**src/rtl/ps2_pkg.sv**
```systemverilog
// ps2_pkg
//  Shared definitions for the PS/2 host interface blocks:
//   - ps2_tx_state_t : transmitter state encoding
//   - PS/2 command / response byte constants
//   - odd_parity()   : parity bit that makes data+parity carry an odd number of ones
package ps2_pkg;

  typedef enum logic [2:0] {
    IDLE,
    INHIBIT,
    REQ,
    SHIFT,
    ACK,
    WAIT_IDLE,
    DONE
  } ps2_tx_state_t;

  localparam logic [7:0] CMD_SET_LED = 8'hED;
  localparam logic [7:0] CMD_ENABLE  = 8'hF4;
  localparam logic [7:0] CMD_RESET   = 8'hFF;
  localparam logic [7:0] RSP_ACK     = 8'hFA;
  localparam logic [7:0] RSP_RESEND  = 8'hFE;

  function automatic logic odd_parity(input logic [7:0] b);
    return ~^b;
  endfunction

endpackage

```
**src/rtl/ps2_line_sync.sv**
```systemverilog
// ps2_line_sync
//  Multi-stage synchronizer for the raw ps2_clk / ps2_data line levels, plus a
//  one-cycle falling-edge strobe on the synchronized clock. Shared with the
//  receive side.
// Ports
//  clk        in  system clock
//  clr        in  synchronous reset, active-high (pipes preset to idle-high)
//  ps2_clk    in  raw clock line level
//  ps2_data   in  raw data line level
//  clk_sync   out synchronized clock line
//  data_sync  out synchronized data line (same latency as clk_sync)
//  clk_fe     out one-cycle pulse: synced clock was 1, is now 0
module ps2_line_sync #(
  parameter int SYNC_STAGES = 3
) (
  input  logic clk,
  input  logic clr,
  input  logic ps2_clk,
  input  logic ps2_data,
  output logic clk_sync,
  output logic data_sync,
  output logic clk_fe
);

  logic [SYNC_STAGES-1:0] clk_pipe_reg;
  logic [SYNC_STAGES-1:0] data_pipe_reg;
  logic                   clk_prev_reg;

  // Preset to 1 so that an idle bus does not produce a false edge after reset.
  always_ff @(posedge clk) begin
    if (clr) begin
      clk_pipe_reg  <= '1;
      data_pipe_reg <= '1;
      clk_prev_reg  <= 1'b1;
    end else begin
      clk_pipe_reg  <= {clk_pipe_reg[SYNC_STAGES-2:0], ps2_clk};
      data_pipe_reg <= {data_pipe_reg[SYNC_STAGES-2:0], ps2_data};
      clk_prev_reg  <= clk_pipe_reg[SYNC_STAGES-1];
    end
  end

  assign clk_sync  = clk_pipe_reg[SYNC_STAGES-1];
  assign data_sync = data_pipe_reg[SYNC_STAGES-1];
  assign clk_fe    = clk_prev_reg & ~clk_pipe_reg[SYNC_STAGES-1];

endmodule

```
**src/rtl/ps2_host_tx.sv**
```systemverilog
// ps2_host_tx
//  Host-to-device PS/2 transmitter: inhibits the bus, issues the start bit,
//  shifts one byte + odd parity + stop on device-generated falling edges,
//  samples the device ack and waits for the bus to return idle.
//  Optional watchdog: define PS2_TX_TIMEOUT_EN to abort a transfer after
//  TIMEOUT_CYCLES clk cycles from accept (tx_timeout reports it).
// Ports
//  clk, clr                   clock, synchronous active-high reset
//  tx_data, tx_valid/tx_ready byte request handshake (accept = valid & ready)
//  tx_busy                    high whenever not IDLE
//  tx_done                    one-cycle end-of-transfer pulse
//  tx_ack_err, tx_timeout     result flags, valid with tx_done, held until next accept
//  ps2_clk, ps2_data          raw line levels
//  ps2_clk_oe, ps2_data_oe    1 = pull the line low
module ps2_host_tx
  import ps2_pkg::*;
#(
  parameter int INHIBIT_CYCLES = 5000,
  parameter int TIMEOUT_CYCLES = 750000,
  parameter int SYNC_STAGES    = 3
) (
  input  logic       clk,
  input  logic       clr,
  input  logic [7:0] tx_data,
  input  logic       tx_valid,
  output logic       tx_ready,
  output logic       tx_busy,
  output logic       tx_done,
  output logic       tx_ack_err,
  output logic       tx_timeout,
  input  logic       ps2_clk,
  input  logic       ps2_data,
  output logic       ps2_clk_oe,
  output logic       ps2_data_oe
);

  localparam int INH_W = $clog2(INHIBIT_CYCLES + 1);
  localparam logic [INH_W-1:0] INH_LAST = INH_W'(INHIBIT_CYCLES);
  localparam logic [INH_W-1:0] INH_PRE  = INH_W'(INHIBIT_CYCLES - 1);

  logic clk_sync;
  logic data_sync;
  logic clk_fe;

  ps2_line_sync #(.SYNC_STAGES(SYNC_STAGES)) u_sync (
    .clk       (clk),
    .clr       (clr),
    .ps2_clk   (ps2_clk),
    .ps2_data  (ps2_data),
    .clk_sync  (clk_sync),
    .data_sync (data_sync),
    .clk_fe    (clk_fe)
  );

  ps2_tx_state_t    state_reg, state_next;
  logic [7:0]       shreg_reg, shreg_next;
  logic             par_reg, par_next;
  logic [3:0]       bitcnt_reg, bitcnt_next;
  logic [INH_W-1:0] inh_cnt_reg, inh_cnt_next;
  logic             data_oe_reg, data_oe_next;
  logic             ack_err_reg, ack_err_next;
  logic             timeout_reg, timeout_next;
  logic             wd_expired;

`ifdef PS2_TX_TIMEOUT_EN
  localparam int WD_W = $clog2(TIMEOUT_CYCLES + 1);
  localparam logic [WD_W-1:0] WD_LAST = WD_W'(TIMEOUT_CYCLES - 1);

  logic [WD_W-1:0] wd_cnt_reg;

  // Counts from the accept edge; the comparison against TIMEOUT_CYCLES-1
  // makes DONE land exactly TIMEOUT_CYCLES edges after accept. DONE itself
  // is excluded so an expiry there cannot re-enter DONE.
  always_ff @(posedge clk) begin
    if (clr) begin
      wd_cnt_reg <= '0;
    end else if (state_reg == IDLE) begin
      wd_cnt_reg <= '0;
    end else if (wd_cnt_reg != WD_LAST) begin
      wd_cnt_reg <= wd_cnt_reg + 1'b1;
    end
  end

  assign wd_expired = (state_reg != IDLE) && (state_reg != DONE) && (wd_cnt_reg == WD_LAST);
`else
  logic timeout_cfg_unused;
  assign timeout_cfg_unused = (TIMEOUT_CYCLES > 0);
  assign wd_expired = 1'b0;
`endif

  function automatic logic [3:0] bit_inc(input logic [3:0] b);
    return (b == 4'd11) ? 4'd11 : b + 4'd1;
  endfunction

  always_ff @(posedge clk) begin
    if (clr) begin
      state_reg   <= IDLE;
      shreg_reg   <= '0;
      par_reg     <= 1'b0;
      bitcnt_reg  <= '0;
      inh_cnt_reg <= '0;
      data_oe_reg <= 1'b0;
      ack_err_reg <= 1'b0;
      timeout_reg <= 1'b0;
    end else begin
      state_reg   <= state_next;
      shreg_reg   <= shreg_next;
      par_reg     <= par_next;
      bitcnt_reg  <= bitcnt_next;
      inh_cnt_reg <= inh_cnt_next;
      data_oe_reg <= data_oe_next;
      ack_err_reg <= ack_err_next;
      timeout_reg <= timeout_next;
    end
  end

  always_comb begin
    state_next   = state_reg;
    shreg_next   = shreg_reg;
    par_next     = par_reg;
    bitcnt_next  = bitcnt_reg;
    inh_cnt_next = inh_cnt_reg;
    data_oe_next = data_oe_reg;
    ack_err_next = ack_err_reg;
    timeout_next = timeout_reg;

    case (state_reg)
      IDLE: begin
        if (tx_valid) begin
          shreg_next   = tx_data;
          par_next     = odd_parity(tx_data);
          inh_cnt_next = '0;
          bitcnt_next  = '0;
          data_oe_next = 1'b0;
          ack_err_next = 1'b0;
          timeout_next = 1'b0;
          state_next   = INHIBIT;
        end
      end
      INHIBIT: begin
        // Clock is held low for INHIBIT_CYCLES with data released, then one
        // more cycle with the start bit already on the data line.
        if (inh_cnt_reg == INH_LAST) begin
          state_next = REQ;
        end else begin
          inh_cnt_next = inh_cnt_reg + 1'b1;
          if (inh_cnt_reg == INH_PRE) begin
            data_oe_next = 1'b1;
          end
        end
      end
      REQ: begin
        if (clk_fe) begin
          bitcnt_next  = 4'd1;
          data_oe_next = ~shreg_reg[0];
          state_next   = SHIFT;
        end
      end
      SHIFT: begin
        if (clk_fe) begin
          bitcnt_next = bit_inc(bitcnt_reg);
          // bitcnt_reg holds the edges seen so far, which is also the index
          // of the next data bit to present.
          case (bitcnt_reg)
            4'd1, 4'd2, 4'd3, 4'd4, 4'd5, 4'd6, 4'd7:
              data_oe_next = ~shreg_reg[bitcnt_reg[2:0]];
            4'd8:
              data_oe_next = ~par_reg;
            4'd9: begin
              data_oe_next = 1'b0;
              state_next   = ACK;
            end
            default: ;
          endcase
        end
      end
      ACK: begin
        if (clk_fe) begin
          bitcnt_next  = bit_inc(bitcnt_reg);
          ack_err_next = data_sync;
          state_next   = WAIT_IDLE;
        end
      end
      WAIT_IDLE: begin
        if (clk_sync && data_sync) begin
          state_next = DONE;
        end
      end
      DONE: begin
        state_next = IDLE;
      end
      default: begin
        state_next   = IDLE;
        data_oe_next = 1'b0;
      end
    endcase

    // Watchdog overrides everything else, including a same-cycle edge.
    if (wd_expired) begin
      state_next   = DONE;
      data_oe_next = 1'b0;
      timeout_next = 1'b1;
      ack_err_next = 1'b0;
    end
  end

  assign tx_ready    = (state_reg == IDLE);
  assign tx_busy     = (state_reg != IDLE);
  assign tx_done     = (state_reg == DONE);
  assign tx_ack_err  = ack_err_reg;
  assign tx_timeout  = timeout_reg;
  assign ps2_clk_oe  = (state_reg == INHIBIT);
  assign ps2_data_oe = data_oe_reg;

endmodule

```
**config.mk**
```make
export PLATFORM = asap7
export DESIGN_NAME = ps2_host_tx
export DESIGN_NICKNAME = d
export VERILOG_FILES = /design/src/rtl/ps2_pkg.sv /design/src/rtl/ps2_line_sync.sv /design/src/rtl/ps2_host_tx.sv
export SDC_FILE = /design/constraint.sdc
export NUM_CORES = 1
export LEC_CHECK = 0
export BUFFER_PORTS_ARGS = -buffer_cell BUFx2_ASAP7_75t_R
export CAP_MARGIN = 10
export CORE_MARGIN = 1.2
export CORE_UTILIZATION = 45
export CORNER = TC
export DETAILED_ROUTE_END_ITERATION = 6
export GPL_ROUTABILITY_DRIVEN = 0
export HOLD_SLACK_MARGIN = 15.0
export PLACE_DENSITY = 0.75
export SLEW_MARGIN = 20
export SYNTH_ARGS = -nofsm -noshare
export SYNTH_HDL_FRONTEND = slang
export SYNTH_SLANG_ARGS = --single-unit
```
**constraint.sdc**
```tcl
# times in ps, capacitances in fF
create_clock -name clk -period 300 [get_ports clk]
set_input_delay 75 -clock clk [delete_from_list [all_inputs] [get_ports clk]]
set_output_delay 75 -clock clk [all_outputs]
set_load 1 [all_outputs]
```
Word-level counts from Yosys, hierarchy flattened
Cells that the tools add are included.

Add/subtract/negate cells: 2. Multiply operators: 0. Divide/modulo/power cells: 0. Magnitude comparators: 1. Equality and inequality tests: 29. Shift-type cells: 0. Mux-type cells: 27. Bitwise operators: 6. Reductions and logical operators: 16.

Operators with widths (count): equality test 13 bit, second input constant (2); two-way mux 13 bit (2); case mux 13 bit (2 select lines) (1); two-way mux 3 bit (7); case mux 3 bit (6 select lines) (1); equality test 4 x 3 -> 1 bit, second input constant (4); two-way mux 4 bit (4); != test 2 bit, second input constant (7); AND reduction 7 bit (2); adder 13 x 1 -> 13 bit, second input constant (1); equality test 4 bit, second input constant (3); case mux 4 bit (3 select lines) (1); equality test 3 bit, second input constant (3); equality test 4 x 2 -> 1 bit, second input constant (2); XNOR reduction 8 bit (1); two-way mux 1 bit (7); OR reduction 7 bit (1); equality test 3 x 2 -> 1 bit, second input constant (2); != test 2 x 1 -> 1 bit, second input constant (3); AND reduction 3 bit (2); nonzero test 3 bit (2); inverter 1 bit (5); case mux 1 bit (5 select lines) (1); adder 4 x 1 -> 4 bit, second input constant (1); other kinds (15) (16).

Flip-flop bits (word level): 38. Bits in latches: 0. Bits in writable memories: 0. Memory bits (read-only): 0. Input bits: 13. Output and inout bits: 7. Memories kept: 0.

Longest topological paths before layout
Gate-level depths: netlist of the first run.

Depth after elaboration: 6. Gate-level depth with buffers: 8. Depth with buffers taken out: 6.

By module
A second synthesis of the first run with hierarchy kept.

Cell total of the unflattened synthesis: 247. Area, all modules: 30.560 sq um.

By module, submodules not included: ps2_host_tx (times used 1, cells an instance 229, area each 27.585 sq um, seq. area each 9.040 sq um); ps2_line_sync (times used 1, cells an instance 18, area each 2.974 sq um, seq. area each 2.041 sq um).

Worst setup path after synthesis of the first run
OpenSTA, ideal clock, no wires.

Kind: register to register. Start: register inh_cnt_reg[8]. End: register state_reg[1]. Arrival: 246.6 ps. Data required time: 278.6 ps. Setup slack: 32.0 ps. Cell stages (with the launch flop): 7. Buffers on the path: 1. Path through: DFFHQNx1 > OR2x2 > OR5x1 > OA21x2 > BUFx6f > OR4x1 > AOI221x1.

Word-level cells in the longest chain between the ends: 3.

Ends and longest elaborated chain: start, declared (RTL line ps2_host_tx.sv:59) `logic [INH_W-1:0] inh_cnt_reg, inh_cnt_next;`; start signal, assigned (RTL line ps2_host_tx.sv:110) `inh_cnt_reg <= inh_cnt_next;`; equality test 13 bit (RTL line ps2_host_tx.sv:143) `if (inh_cnt_reg == INH_LAST) begin`; != test 2 x 1 -> 1 bit (no source line); AND reduction 7 bit (no source line); end signal, assigned (RTL line ps2_host_tx.sv:106) `state_reg <= state_next;`; end, declared (RTL line ps2_host_tx.sv:55) `ps2_tx_state_t state_reg, state_next;`.

Every way passes these cells. A chain may end at the register's enable or synchronous reset.

Final worst setup path of the first run
Start: register state_reg[0]. End: output port ps2_clk_oe.

Word-level cells in the longest chain between the ends: 1.

Ends and longest elaborated chain: equality test 3 x 1 -> 1 bit (RTL line ps2_host_tx.sv:212) `assign ps2_clk_oe = (state_reg == INHIBIT);`; end, declared (RTL line ps2_host_tx.sv:33) `output logic ps2_clk_oe,`.

Every way passes these cells.

==> parameters.txt, run 1 <==
Parameter                              Value

Outcome
  Outcome ... finished, final reports clean

Global route
  Vias in the first global route ... 2,235
  Total global routing track utilization ... 6.18%
  Global route overflow ... 0
  Wire length of the first global-routing pass ... 1.01 mm
  Largest net degree at the start of global routing ... 18

CTS
  Total clock sinks ... 38
  Clk Latency, worst-skew pair ... 54 ps
  CTS Buf Count ... 5
  Clock tree from TritonCTS ... done
  # H-tree levels ... 2
  Hold Buf Count CTS ... 0
  Number of buffers between clock root and the deepest sink ... 2
  CTS clk-pin slew, worst paths ... 34 ps
  Cell at the root of the clock tree ... BUFx2

Die
  Chip Height ... 11.1 µm
  Overall die width ... 11.1 µm
  Floorplan core area ... 72.3 µm²
  Cell row count ... 31
  Effective utilization at floorplan ... 47.1%
  I/O pin count ... 20
  Die area ... 123 µm²

Worst setup path
  Maximum fanout count along the critical path ... 7
  Maximum cell stage delay along the critical path ... 80 ps
  CP Depth ... 3
  Slowest CP cell ... DFFHQNx2
  Category of the worst setup path capture point ... primary output
  Worst setup path class ... reg -> out
  RR Endpoint ... state_reg[0]
  Cell type group with the largest total delay on the critical path ... flip-flops
  Crit-path cells ... OR3x2 -> INVx8 -> BUFx3
  Worst reg2reg path startpoint ... inh_cnt_reg[6]
  Endpoint arrival time on the critical path ... 218 ps
  Depth of the worst register-to-register path ... 5
  Flop-to-flop setup slack ... 17 ps
  Worst setup path start ... state_reg[0]
  Required @ worst endpoint ... 225 ps
  Buf/Inv on CP ... 2
  Launching element type of the critical path ... flip-flop

Cells and area
  Most common cell after layout, fill and taps aside ... DFFHQNx1
  Growth of design area from synthesis to finish ... 11.5%
  Area taken by flip-flops and latches ... 11.1 µm²
  Max reg flops ... 13
  Fin nets ... 310
  Fillcell total ... 393
  ANT cells ... 0
  Share of final-layout standard cells stronger than drive strength 1 ... 38.6%
  Leading cell types in the layout, fill and taps excluded ... 37 x DFFHQNx1, 34 x NAND2x1, 29 x INVx1, 23 x OA211x2, 23 x BUFx2
  Area used by multi-input combinational logic ... 19.6 µm²

Timing
  Actual slew at the worst max-slew pin ... 113 ps
  Setup TNS Final ... 0 ps
  Number of failing setup endpoints in the final timing report ... 0
  Max Slew Vio Count ... 0
  Crit share post-route ... 97.7%
  Maximum clock frequency ... 3.41 GHz
  Final hold violation count ... 0
  Unrepaired setup endpoints after global routing ... false
  Worst setup slack after layout ... 7.04 ps
  Setup Skew ... 5.65 ps
  Clock period minus final worst setup slack ... 293 ps
  Slew headroom ... 64.7%

Logic synthesis
  Xor/xnor cell area share of the yosys netlist ... 3.29%
  Post-synthesis simple-gate area fraction ... 28.9%
  Cell count after synthesis ... 271
  Dominant combinational cell family by area after synthesis ... simple AND/OR/NAND/NOR gates
  Synthesized Nets ... 284
  Synthesis Warnings ... 1
  Adder-cell share of the synthesized area ... 0%
  Post-synthesis async set-or-reset flop share ... 0%
  Proportion of synthesized chip area in sequential cells ... 32.5%
  Synth cell types ... 37
  Most used flip-flop cell after synthesis ... DFFHQNx1
  Post-Synthesis Mean Instance Area ... 0.126 µm²
  Synth Register Bits ... 38
  Fraction of the mapped netlist area in compound gates ... 25.0%
  Synth Cell Area ... 34.1 µm²

Routing
  First-pass detailed-route iteration total ... 4
  Wire length per cell ... 1.72 µm
  Antenna violation net count after detailed routing ... 0
  Iter 0 DRT Violations ... 60
  Post-detailed-routing wire length ... 619 µm
  Mean number of vias per cell ... 7.01
  Remaining routing DRC violations ... 0
  Total number of vias ... 2,522

Hold path
  Hold Crit Depth ... 2
  Launch instance of the worst min-delay path ... ps2_clk
  Worst hold endpoint ... u_sync.clk_pipe_reg[0]
  Tightest Hold Check Type ... in -> reg

Placed design
  Worst slack at placement ... 23.9 ps
  Final HPWL DP ... 454 µm
  PortBufs ... 18

Power and ir drop
  Cell leakage power ... 32.8 nW
  Worst-case vdd ir drop ... 3440 µV
  P per Cell Area ... 16,400 mW/mm²

Flow run
  Maxcap violations ... 0
[per-layer routing]
layer	up-vias	routed length, µm	track usage (%)
M6	0	0	0
M7	-	0	0
M3	134	283	11.0
M5	0	21	2.13
M4	21	53	1.73
M2	1355	261	15.4
M1	1012	-	-
[cell usage after synthesis (5+ instances only)]
master    count  area share [%]
OA211x2      23             7.9
AO21x1       19             4.9
OR4x1        10             3.0
INVx1        29             3.7
BUFx2         9             1.9
XNOR2x2       7             3.3
NAND2x1      34             8.7
OA21x2        5             1.5
OR3x1         6             1.5
BUFx4f        5             1.7
DFFHQNx1     38              33
AND3x1       12             3.1
AND2x2        8             2.1
AND5x1        5             1.7
NOR2x1        9             2.3
OR2x2         7             1.8
[worst max-delay path by stage]
stage	endpoint	slack (ps)
floorplan	state_reg[1]	32
detailed placement	inh_cnt_reg[10]	24
global route	ps2_clk_oe	0.5
CTS	ps2_clk_oe	-2
global placement	inh_cnt_reg[10]	27
finish	ps2_clk_oe	7
[power breakdown]
part	internal [mW]	switching, mW
Combinational	0.159	0.168
Clock	0.0401	0.0489
Sequential	0.188	0.0191
[logic make-up (layout without fill, tap and decap cells)]
logic type             after synthesis  in the layout
AO/OA/AOI/OAI                       71             71
flip-flops                          38             38
other                                1              1
buffers and inverters               51             78
XOR/XNOR                             7              7
AND/OR/NAND/NOR                    103            103
[what timing repair did]
action	in CTS	in global routing
endpoints found under the hold margin	0	0
setup buffers	1	5
setup endpoints to repair	3	2
pin swaps	1	1
resized for setup	3	4
[stage by stage]
stage               utilization (%)  hold WS [ps]  power [mW]  instances  instance area [µm²]
finish                         52.6          39.6       0.623        360                 38.0
global route                   52.6          34.7       0.645        360                 38.0
CTS                            51.9          37.8       0.613        355                 37.5
detailed placement             50.5          46.3       0.522        346                 36.5
floorplan                         -          45.7       0.498        271                 34.1
global placement               50.5          46.2       0.521        346                 36.5
[cell type report]
cell class | instances | area share (%)
clock buffers | 8 | 1.99
inverters | 31 | 3.87
multi-input cells | 181 | 51.6
flip-flops and latches | 38 | 29.2
well taps | 62 | 4.75
tie cells | 1 | 0.115
repair buffers | 39 | 8.47
No activity file was read; power rests on OpenSTA's default activity.
==> run 2, diff against run 1 <==
--- a/config.mk
+++ b/config.mk
@@ -8,12 +8,12 @@
 export BUFFER_PORTS_ARGS = -buffer_cell BUFx2_ASAP7_75t_R
 export CAP_MARGIN = 10
 export CORE_MARGIN = 1.2
-export CORE_UTILIZATION = 45
+export CORE_UTILIZATION = 50
 export CORNER = TC
 export DETAILED_ROUTE_END_ITERATION = 6
 export GPL_ROUTABILITY_DRIVEN = 0
 export HOLD_SLACK_MARGIN = 15.0
-export PLACE_DENSITY = 0.75
+export PLACE_DENSITY = 0.8
 export SLEW_MARGIN = 20
 export SYNTH_ARGS = -nofsm -noshare
 export SYNTH_HDL_FRONTEND = slang
==> parameters.txt, run 2 (synthesis results as in run 1) <==
Parameter                              Value

Worst setup path
  Worst setup path class ... reg -> out
  Category of the worst setup path capture point ... primary output
  Maximum cell stage delay along the critical path ... 68 ps (-13 ps)
  Required @ worst endpoint ... 225 ps (about the same)
  Crit-path cells ... INVx2 -> OR3x2 -> INVx8 -> BUFx2
  Maximum fanout count along the critical path ... 5 (-2)
  Endpoint arrival time on the critical path ... 218 ps (about the same)
  Slowest CP cell ... DFFHQNx1
  Launching element type of the critical path ... flip-flop

Die
  I/O pin count ... 20 (unchanged)
  Effective utilization at floorplan ... 51.3% (+4.1 points)
  Overall die width ... 10.7 µm (-4.0%)
  Cell row count ... 30 (-3.2%)
  Floorplan core area ... 66.5 µm² (-8.1%)
  Die area ... 114 µm² (-7.9%)
  Chip Height ... 10.7 µm (-4.0%)

Timing
  Maximum clock frequency ... 3.42 GHz (about the same)
  Final hold violation count ... 0 (unchanged)
  Slew headroom ... 77.8% (+13 points)
  Number of failing setup endpoints in the final timing report ... 0 (unchanged)
  Setup Skew ... 6.48 ps (+0.825 ps)
  WHS ... 38.5 ps (-1.15 ps)
  Setup TNS Final ... 0 ps (unchanged)
  Clock period minus final worst setup slack ... 293 ps (-0.213 ps)
  Crit share post-route ... 97.6% (about the same)
  Actual slew at the worst max-slew pin ... 71.1 ps (-42.0 ps)
  Max Slew Vio Count ... 0 (unchanged)

Hold path
  Tightest Hold Check Type ... in -> reg

CTS
  Cell at the root of the clock tree ... BUFx2
  CTS Buf Count ... 5 (unchanged)
  Clock tree from TritonCTS ... done
  CTS clk-pin slew, worst paths ... 35 ps (about the same)
  Clk Latency, worst-skew pair ... 54 ps (about the same)
  # H-tree levels ... 2 (unchanged)
  Number of buffers between clock root and the deepest sink ... 2 (unchanged)
  Total clock sinks ... 38 (unchanged)

Placed design
  PortBufs ... 18 (unchanged)
  Final HPWL DP ... 455 µm (+0.22%)

Power and ir drop
  Part of the total power dissipated in sequential elements ... 34.4% (+1.2 points)
  Worst-case vdd ir drop ... 3880 µV (+13%)
  Cell leakage power ... 32.3 nW (-1.5%)
  Switching power share of the total ... 39.3% (+1.4 points)
  Combinational share of power ... 53.3% (+0.8 points)
  P per Cell Area ... 16,100 mW/mm² (-1.6%)
  Internal portion of total power ... 0.369 mW (-4.8%)
  Net switching power figure ... 0.238 mW (+0.92%)
  Clock group share of total power ... 12.2% (-2.1 points)

Routing
  Mean number of vias per cell ... 7.13 (+1.8%)
  Remaining routing DRC violations ... 0 (unchanged)
  Antenna violation net count after detailed routing ... 0 (unchanged)
  First-pass detailed-route iteration total ... 4 (unchanged)
  Post-detailed-routing wire length ... 619 µm (unchanged)
  Total number of vias ... 2,531 (+0.36%)
  Wire length per cell ... 1.74 µm (+1.4%)
  Iter 0 DRT Violations ... 78 (+30%)

Global route
  Total global routing track utilization ... 6.92% (+0.74 points)
  Largest net degree at the start of global routing ... 17 (-1)
  Vias in the first global route ... 2,309 (+3.3%)
  Wire length of the first global-routing pass ... 1.04 mm (+3.0%)
  Global route overflow ... 0 (unchanged)

Cells and area
  Growth of design area from synthesis to finish ... 10.4%
  Max reg flops ... 13 (unchanged)
  Leading cell types in the layout, fill and taps excluded ... 37 x DFFHQNx1, 34 x NAND2x1, 28 x INVx1, 23 x OA211x2, 23 x BUFx2
  Most common cell after layout, fill and taps aside ... DFFHQNx1
  ANT cells ... 0 (unchanged)
  Share of final-layout standard cells stronger than drive strength 1 ... 38.3% (-0.29 points)
  Final core area utilization ... 56.6% (+4.0 points)
  Fin nets ... 308 (-0.65%)

Flow run
  Maxcap violations ... 0 (unchanged)

Outcome
  Outcome ... finished, final reports clean
==> run 2: what timing repair did <==
| item | in CTS | in global routing |
|---|---|---|
| setup buffers | 1 | 2 |
| setup endpoints to repair | 3 | 2 |
| hold buffers | 0 | 0 |
| pin swaps | 1 | 1 |
| hold endpoints to repair | 0 | 0 |
| resized for setup | 4 | 3 |
==> run 2: stage by stage <==
step                worst slack (ps)  std cells  power, mW  instance area, µm²
finish                          7.25        355      0.607                37.6
global route                   -1.47        355      0.628                37.6
CTS                             1.77        353      0.599                37.4
detailed placement              23.4        345      0.524                36.6
global placement                23.9        345      0.521                36.6
floorplan                       32.0        271      0.498                34.1
==> run 2: power groups by stage <==
| stage | combinational (mW) | clock [mW] | sequential, mW |
|---|---|---|---|
| after floorplan | 0.290 | 0 | 0.207 |
| after global placement | 0.306 | 0 | 0.215 |
| after detailed placement | 0.309 | 0 | 0.215 |
| after CTS | 0.316 | 0.0749 | 0.208 |
| after global routing | 0.339 | 0.0787 | 0.210 |
| final | 0.324 | 0.0743 | 0.209 |
==> run 2: critical path: cells and delay by family, from the launching register on <==
family        cells  cell delay (ps)
flops             1               68
simple gates      1               47
buf+inv           3               49
==> run 2: layer usage <==
metal | GRT usage [%] | wire, µm
M2 | 16.5 | 246
M3 | 13.1 | 297
M4 | 1.87 | 55
M5 | 2.16 | 20
M6 | 0 | 0
M7 | 0 | 0
==> run 2: final timing paths <==
check	start	cells past startpoint	slack [ps]	endpoint
min	ps2_data	2	38	u_sync.data_pipe_reg[0]
min reg2reg	u_sync.clk_pipe_reg[1]	1	45	u_sync.clk_pipe_reg[2]
max	state_reg[2]	4	7	ps2_clk_oe
max reg2reg	inh_cnt_reg[6]	5	18	state_reg[0]
==> run 2: area by class of cell <==
cell class	count	area (µm²)
Tap cell	60	1.75
Tie cell	1	0.0437
Sequential cell	38	11.1
Inverter	31	1.49
Timing Repair Buffer	37	3.09
Multi-Input combinational cell	181	19.6
Clock buffer	6	0.481
Fill cell	350	28.8
Clock inverter	1	0.0729
==> run 3, diff against run 2 <==
--- a/config.mk
+++ b/config.mk
@@ -8,12 +8,12 @@
 export BUFFER_PORTS_ARGS = -buffer_cell BUFx2_ASAP7_75t_R
 export CAP_MARGIN = 10
 export CORE_MARGIN = 1.2
-export CORE_UTILIZATION = 50
+export CORE_UTILIZATION = 30
 export CORNER = TC
 export DETAILED_ROUTE_END_ITERATION = 6
 export GPL_ROUTABILITY_DRIVEN = 0
 export HOLD_SLACK_MARGIN = 15.0
-export PLACE_DENSITY = 0.8
+export PLACE_DENSITY = 0.58
 export SLEW_MARGIN = 20
 export SYNTH_ARGS = -nofsm -noshare
 export SYNTH_HDL_FRONTEND = slang
==> parameters.txt, run 3 (synthesis results as in run 1) <==
Parameter                              Value

Cells and area
  Fillcell total ... 526 (+50%)
  Most common cell after layout, fill and taps aside ... DFFHQNx1
  Area taken by flip-flops and latches ... 11.1 µm² (-0.13%)
  Final core area utilization ... 35.5% (-21 points)
  Fin nets ... 309 (+0.32%)
  Max reg flops ... 13 (unchanged)
  Growth of design area from synthesis to finish ... 13.2%
  ANT cells ... 0 (unchanged)
  Leading cell types in the layout, fill and taps excluded ... 38 x DFFHQNx1, 34 x NAND2x1, 28 x INVx1, 23 x OA211x2, 23 x BUFx2
  Share of final-layout standard cells stronger than drive strength 1 ... 38.4% (+0.079 points)
  Area used by multi-input combinational logic ... 19.6 µm² (unchanged)

Timing
  Final hold violation count ... 0 (unchanged)
  Crit share post-route ... 97.8% (+0.26 points)
  Setup TNS Final ... 0 ps (unchanged)
  Unrepaired setup endpoints after global routing ... true
  Worst setup slack after layout ... 6.48 ps (-0.772 ps)
  Setup Skew ... 6.22 ps (-0.257 ps)
  Max Slew Vio Count ... 0 (unchanged)
  Number of failing setup endpoints in the final timing report ... 0 (unchanged)
  Actual slew at the worst max-slew pin ... 77.3 ps (+6.22 ps)
  Clock period minus final worst setup slack ... 294 ps (+0.772 ps)
  Slew headroom ... 75.8% (-1.9 points)
  Maximum clock frequency ... 3.41 GHz (-0.26%)

Worst setup path
  Worst setup path start ... state_reg[0]
  Endpoint arrival time on the critical path ... 219 ps (about the same)
  Maximum fanout count along the critical path ... 4 (-1)
  Required @ worst endpoint ... 225 ps (about the same)
  Worst setup path class ... reg -> out
  Worst reg2reg path startpoint ... state_reg[0]
  Category of the worst setup path capture point ... primary output
  Launching element type of the critical path ... flip-flop

Die
  Die area ... 171 µm² (+50%)
  I/O pin count ... 20 (unchanged)
  Chip Height ... 13.1 µm (+23%)
  Overall die width ... 13.1 µm (+23%)
  Floorplan core area ... 109 µm² (+63%)
  Effective utilization at floorplan ... 31.4% (-20 points)
  Cell row count ... 38 (+27%)

Routing
  Total number of vias ... 2,513 (-0.71%)
  First-pass detailed-route iteration total ... 4 (unchanged)
  Antenna violation net count after detailed routing ... 0 (unchanged)
  Mean number of vias per cell ... 6.74 (-5.5%)
  Post-detailed-routing wire length ... 643 µm (+3.9%)
  Remaining routing DRC violations ... 0 (unchanged)
  Wire length per cell ... 1.72 µm (-1.1%)
  Iter 0 DRT Violations ... 59 (-24%)

CTS
  Clk Latency, worst-skew pair ... 54 ps (about the same)
  Total clock sinks ... 38 (unchanged)
  CTS clk-pin slew, worst paths ... 37 ps (+2 ps)
  Clock tree from TritonCTS ... done
  Hold Buf Count CTS ... 0 (unchanged)
  CTS Buf Count ... 5 (unchanged)
  Number of buffers between clock root and the deepest sink ... 2 (unchanged)
  Cell at the root of the clock tree ... BUFx2
  # H-tree levels ... 2 (unchanged)

Global route
  Vias in the first global route ... 2,212 (-4.2%)
  Wire length of the first global-routing pass ... 1.05 mm (+1.3%)
  Total global routing track utilization ... 4.72% (-2.2 points)
  Global route overflow ... 0 (unchanged)
  Largest net degree at the start of global routing ... 17 (unchanged)

Hold path
  Tightest Hold Check Type ... in -> reg
  Launch instance of the worst min-delay path ... ps2_data

Placed design
  Worst slack at placement ... 25.3 ps (+1.91 ps)
  PortBufs ... 18 (unchanged)
  Final HPWL DP ... 474 µm (+4.2%)

Power and ir drop
  Cell leakage power ... 33.0 nW (+2.2%)
  P per Cell Area ... 16,500 mW/mm² (+2.2%)
  Worst-case vdd ir drop ... 3470 µV (-11%)

Outcome
  Outcome ... finished, final reports clean

Flow run
  Maxcap violations ... 0 (unchanged)
==> run 3: cell types whose count changed in the layout (fill, tap and decap cells not counted) <==
cell,before,now
BUFx6f,2,5
BUFx10,0,1
BUFx3,17,16
DFFHQNx1,37,38
DFFHQNx2,1,0
INVx3,1,0
==> run 3: final cells by class <==
class	instances	share of cell area, %
clock buffer	8	1.97
inverter	31	3.85
multi-input combinational	181	50.9
sequential	38	28.7
tap	76	5.74
tie	1	0.113
timing repair buffer	38	8.73
==> run 3: timing repair <==
action                     in CTS  in global routing
setup buffers                   3                  1
gates resized for setup         7                  2
setup endpoints to repair       3                  4
pin swaps                       1                  2
hold endpoints to repair        0                  0
==> run 3: metrics by stage <==
stage | std cells | cell area [µm²] | total power [mW] | hold WS (ps)
after CTS | 372 | 38.5 | 0.632 | 36.7
after global placement | 361 | 37.1 | 0.528 | 46.0
after detailed placement | 361 | 37.1 | 0.527 | 46.0
final | 373 | 38.6 | 0.636 | 39.3
after floorplan | 271 | 34.1 | 0.498 | 45.7
after global routing | 373 | 38.6 | 0.659 | 33.4
==> run 3: power breakdown <==
| group | switching [mW] | total, mW | internal, mW |
|---|---|---|---|
| Sequential | 0.0198 | 0.207 | 0.187 |
| Clock | 0.0492 | 0.0893 | 0.0401 |
| Combinational | 0.171 | 0.339 | 0.168 |
==> run 3: worst max-delay path, stage by stage, from the launching register on <==
cell	delay, ps
DFFHQNx1	72
BUFx6f	27
AND3x4	28
BUFx6f	19
BUFx3	17
==> run 3: worst paths after layout <==
path | to | slack (ps) | depth (start not counted)
max | tx_ready | 6 | 4
min | u_sync.data_pipe_reg[0] | 39 | 2
max reg2reg | bitcnt_reg[2] | 7 | 7
min reg2reg | u_sync.clk_pipe_reg[2] | 45 | 1
==> run 3: layer usage <==
layer	wire (µm)	GRT usage, %	up-vias
M3	296	8.51	132
M6	0	0	0
M4	47	1.16	19
M5	22	1.64	0
M7	0	0	-
M2	276	11.8	1352
M1	-	-	1010
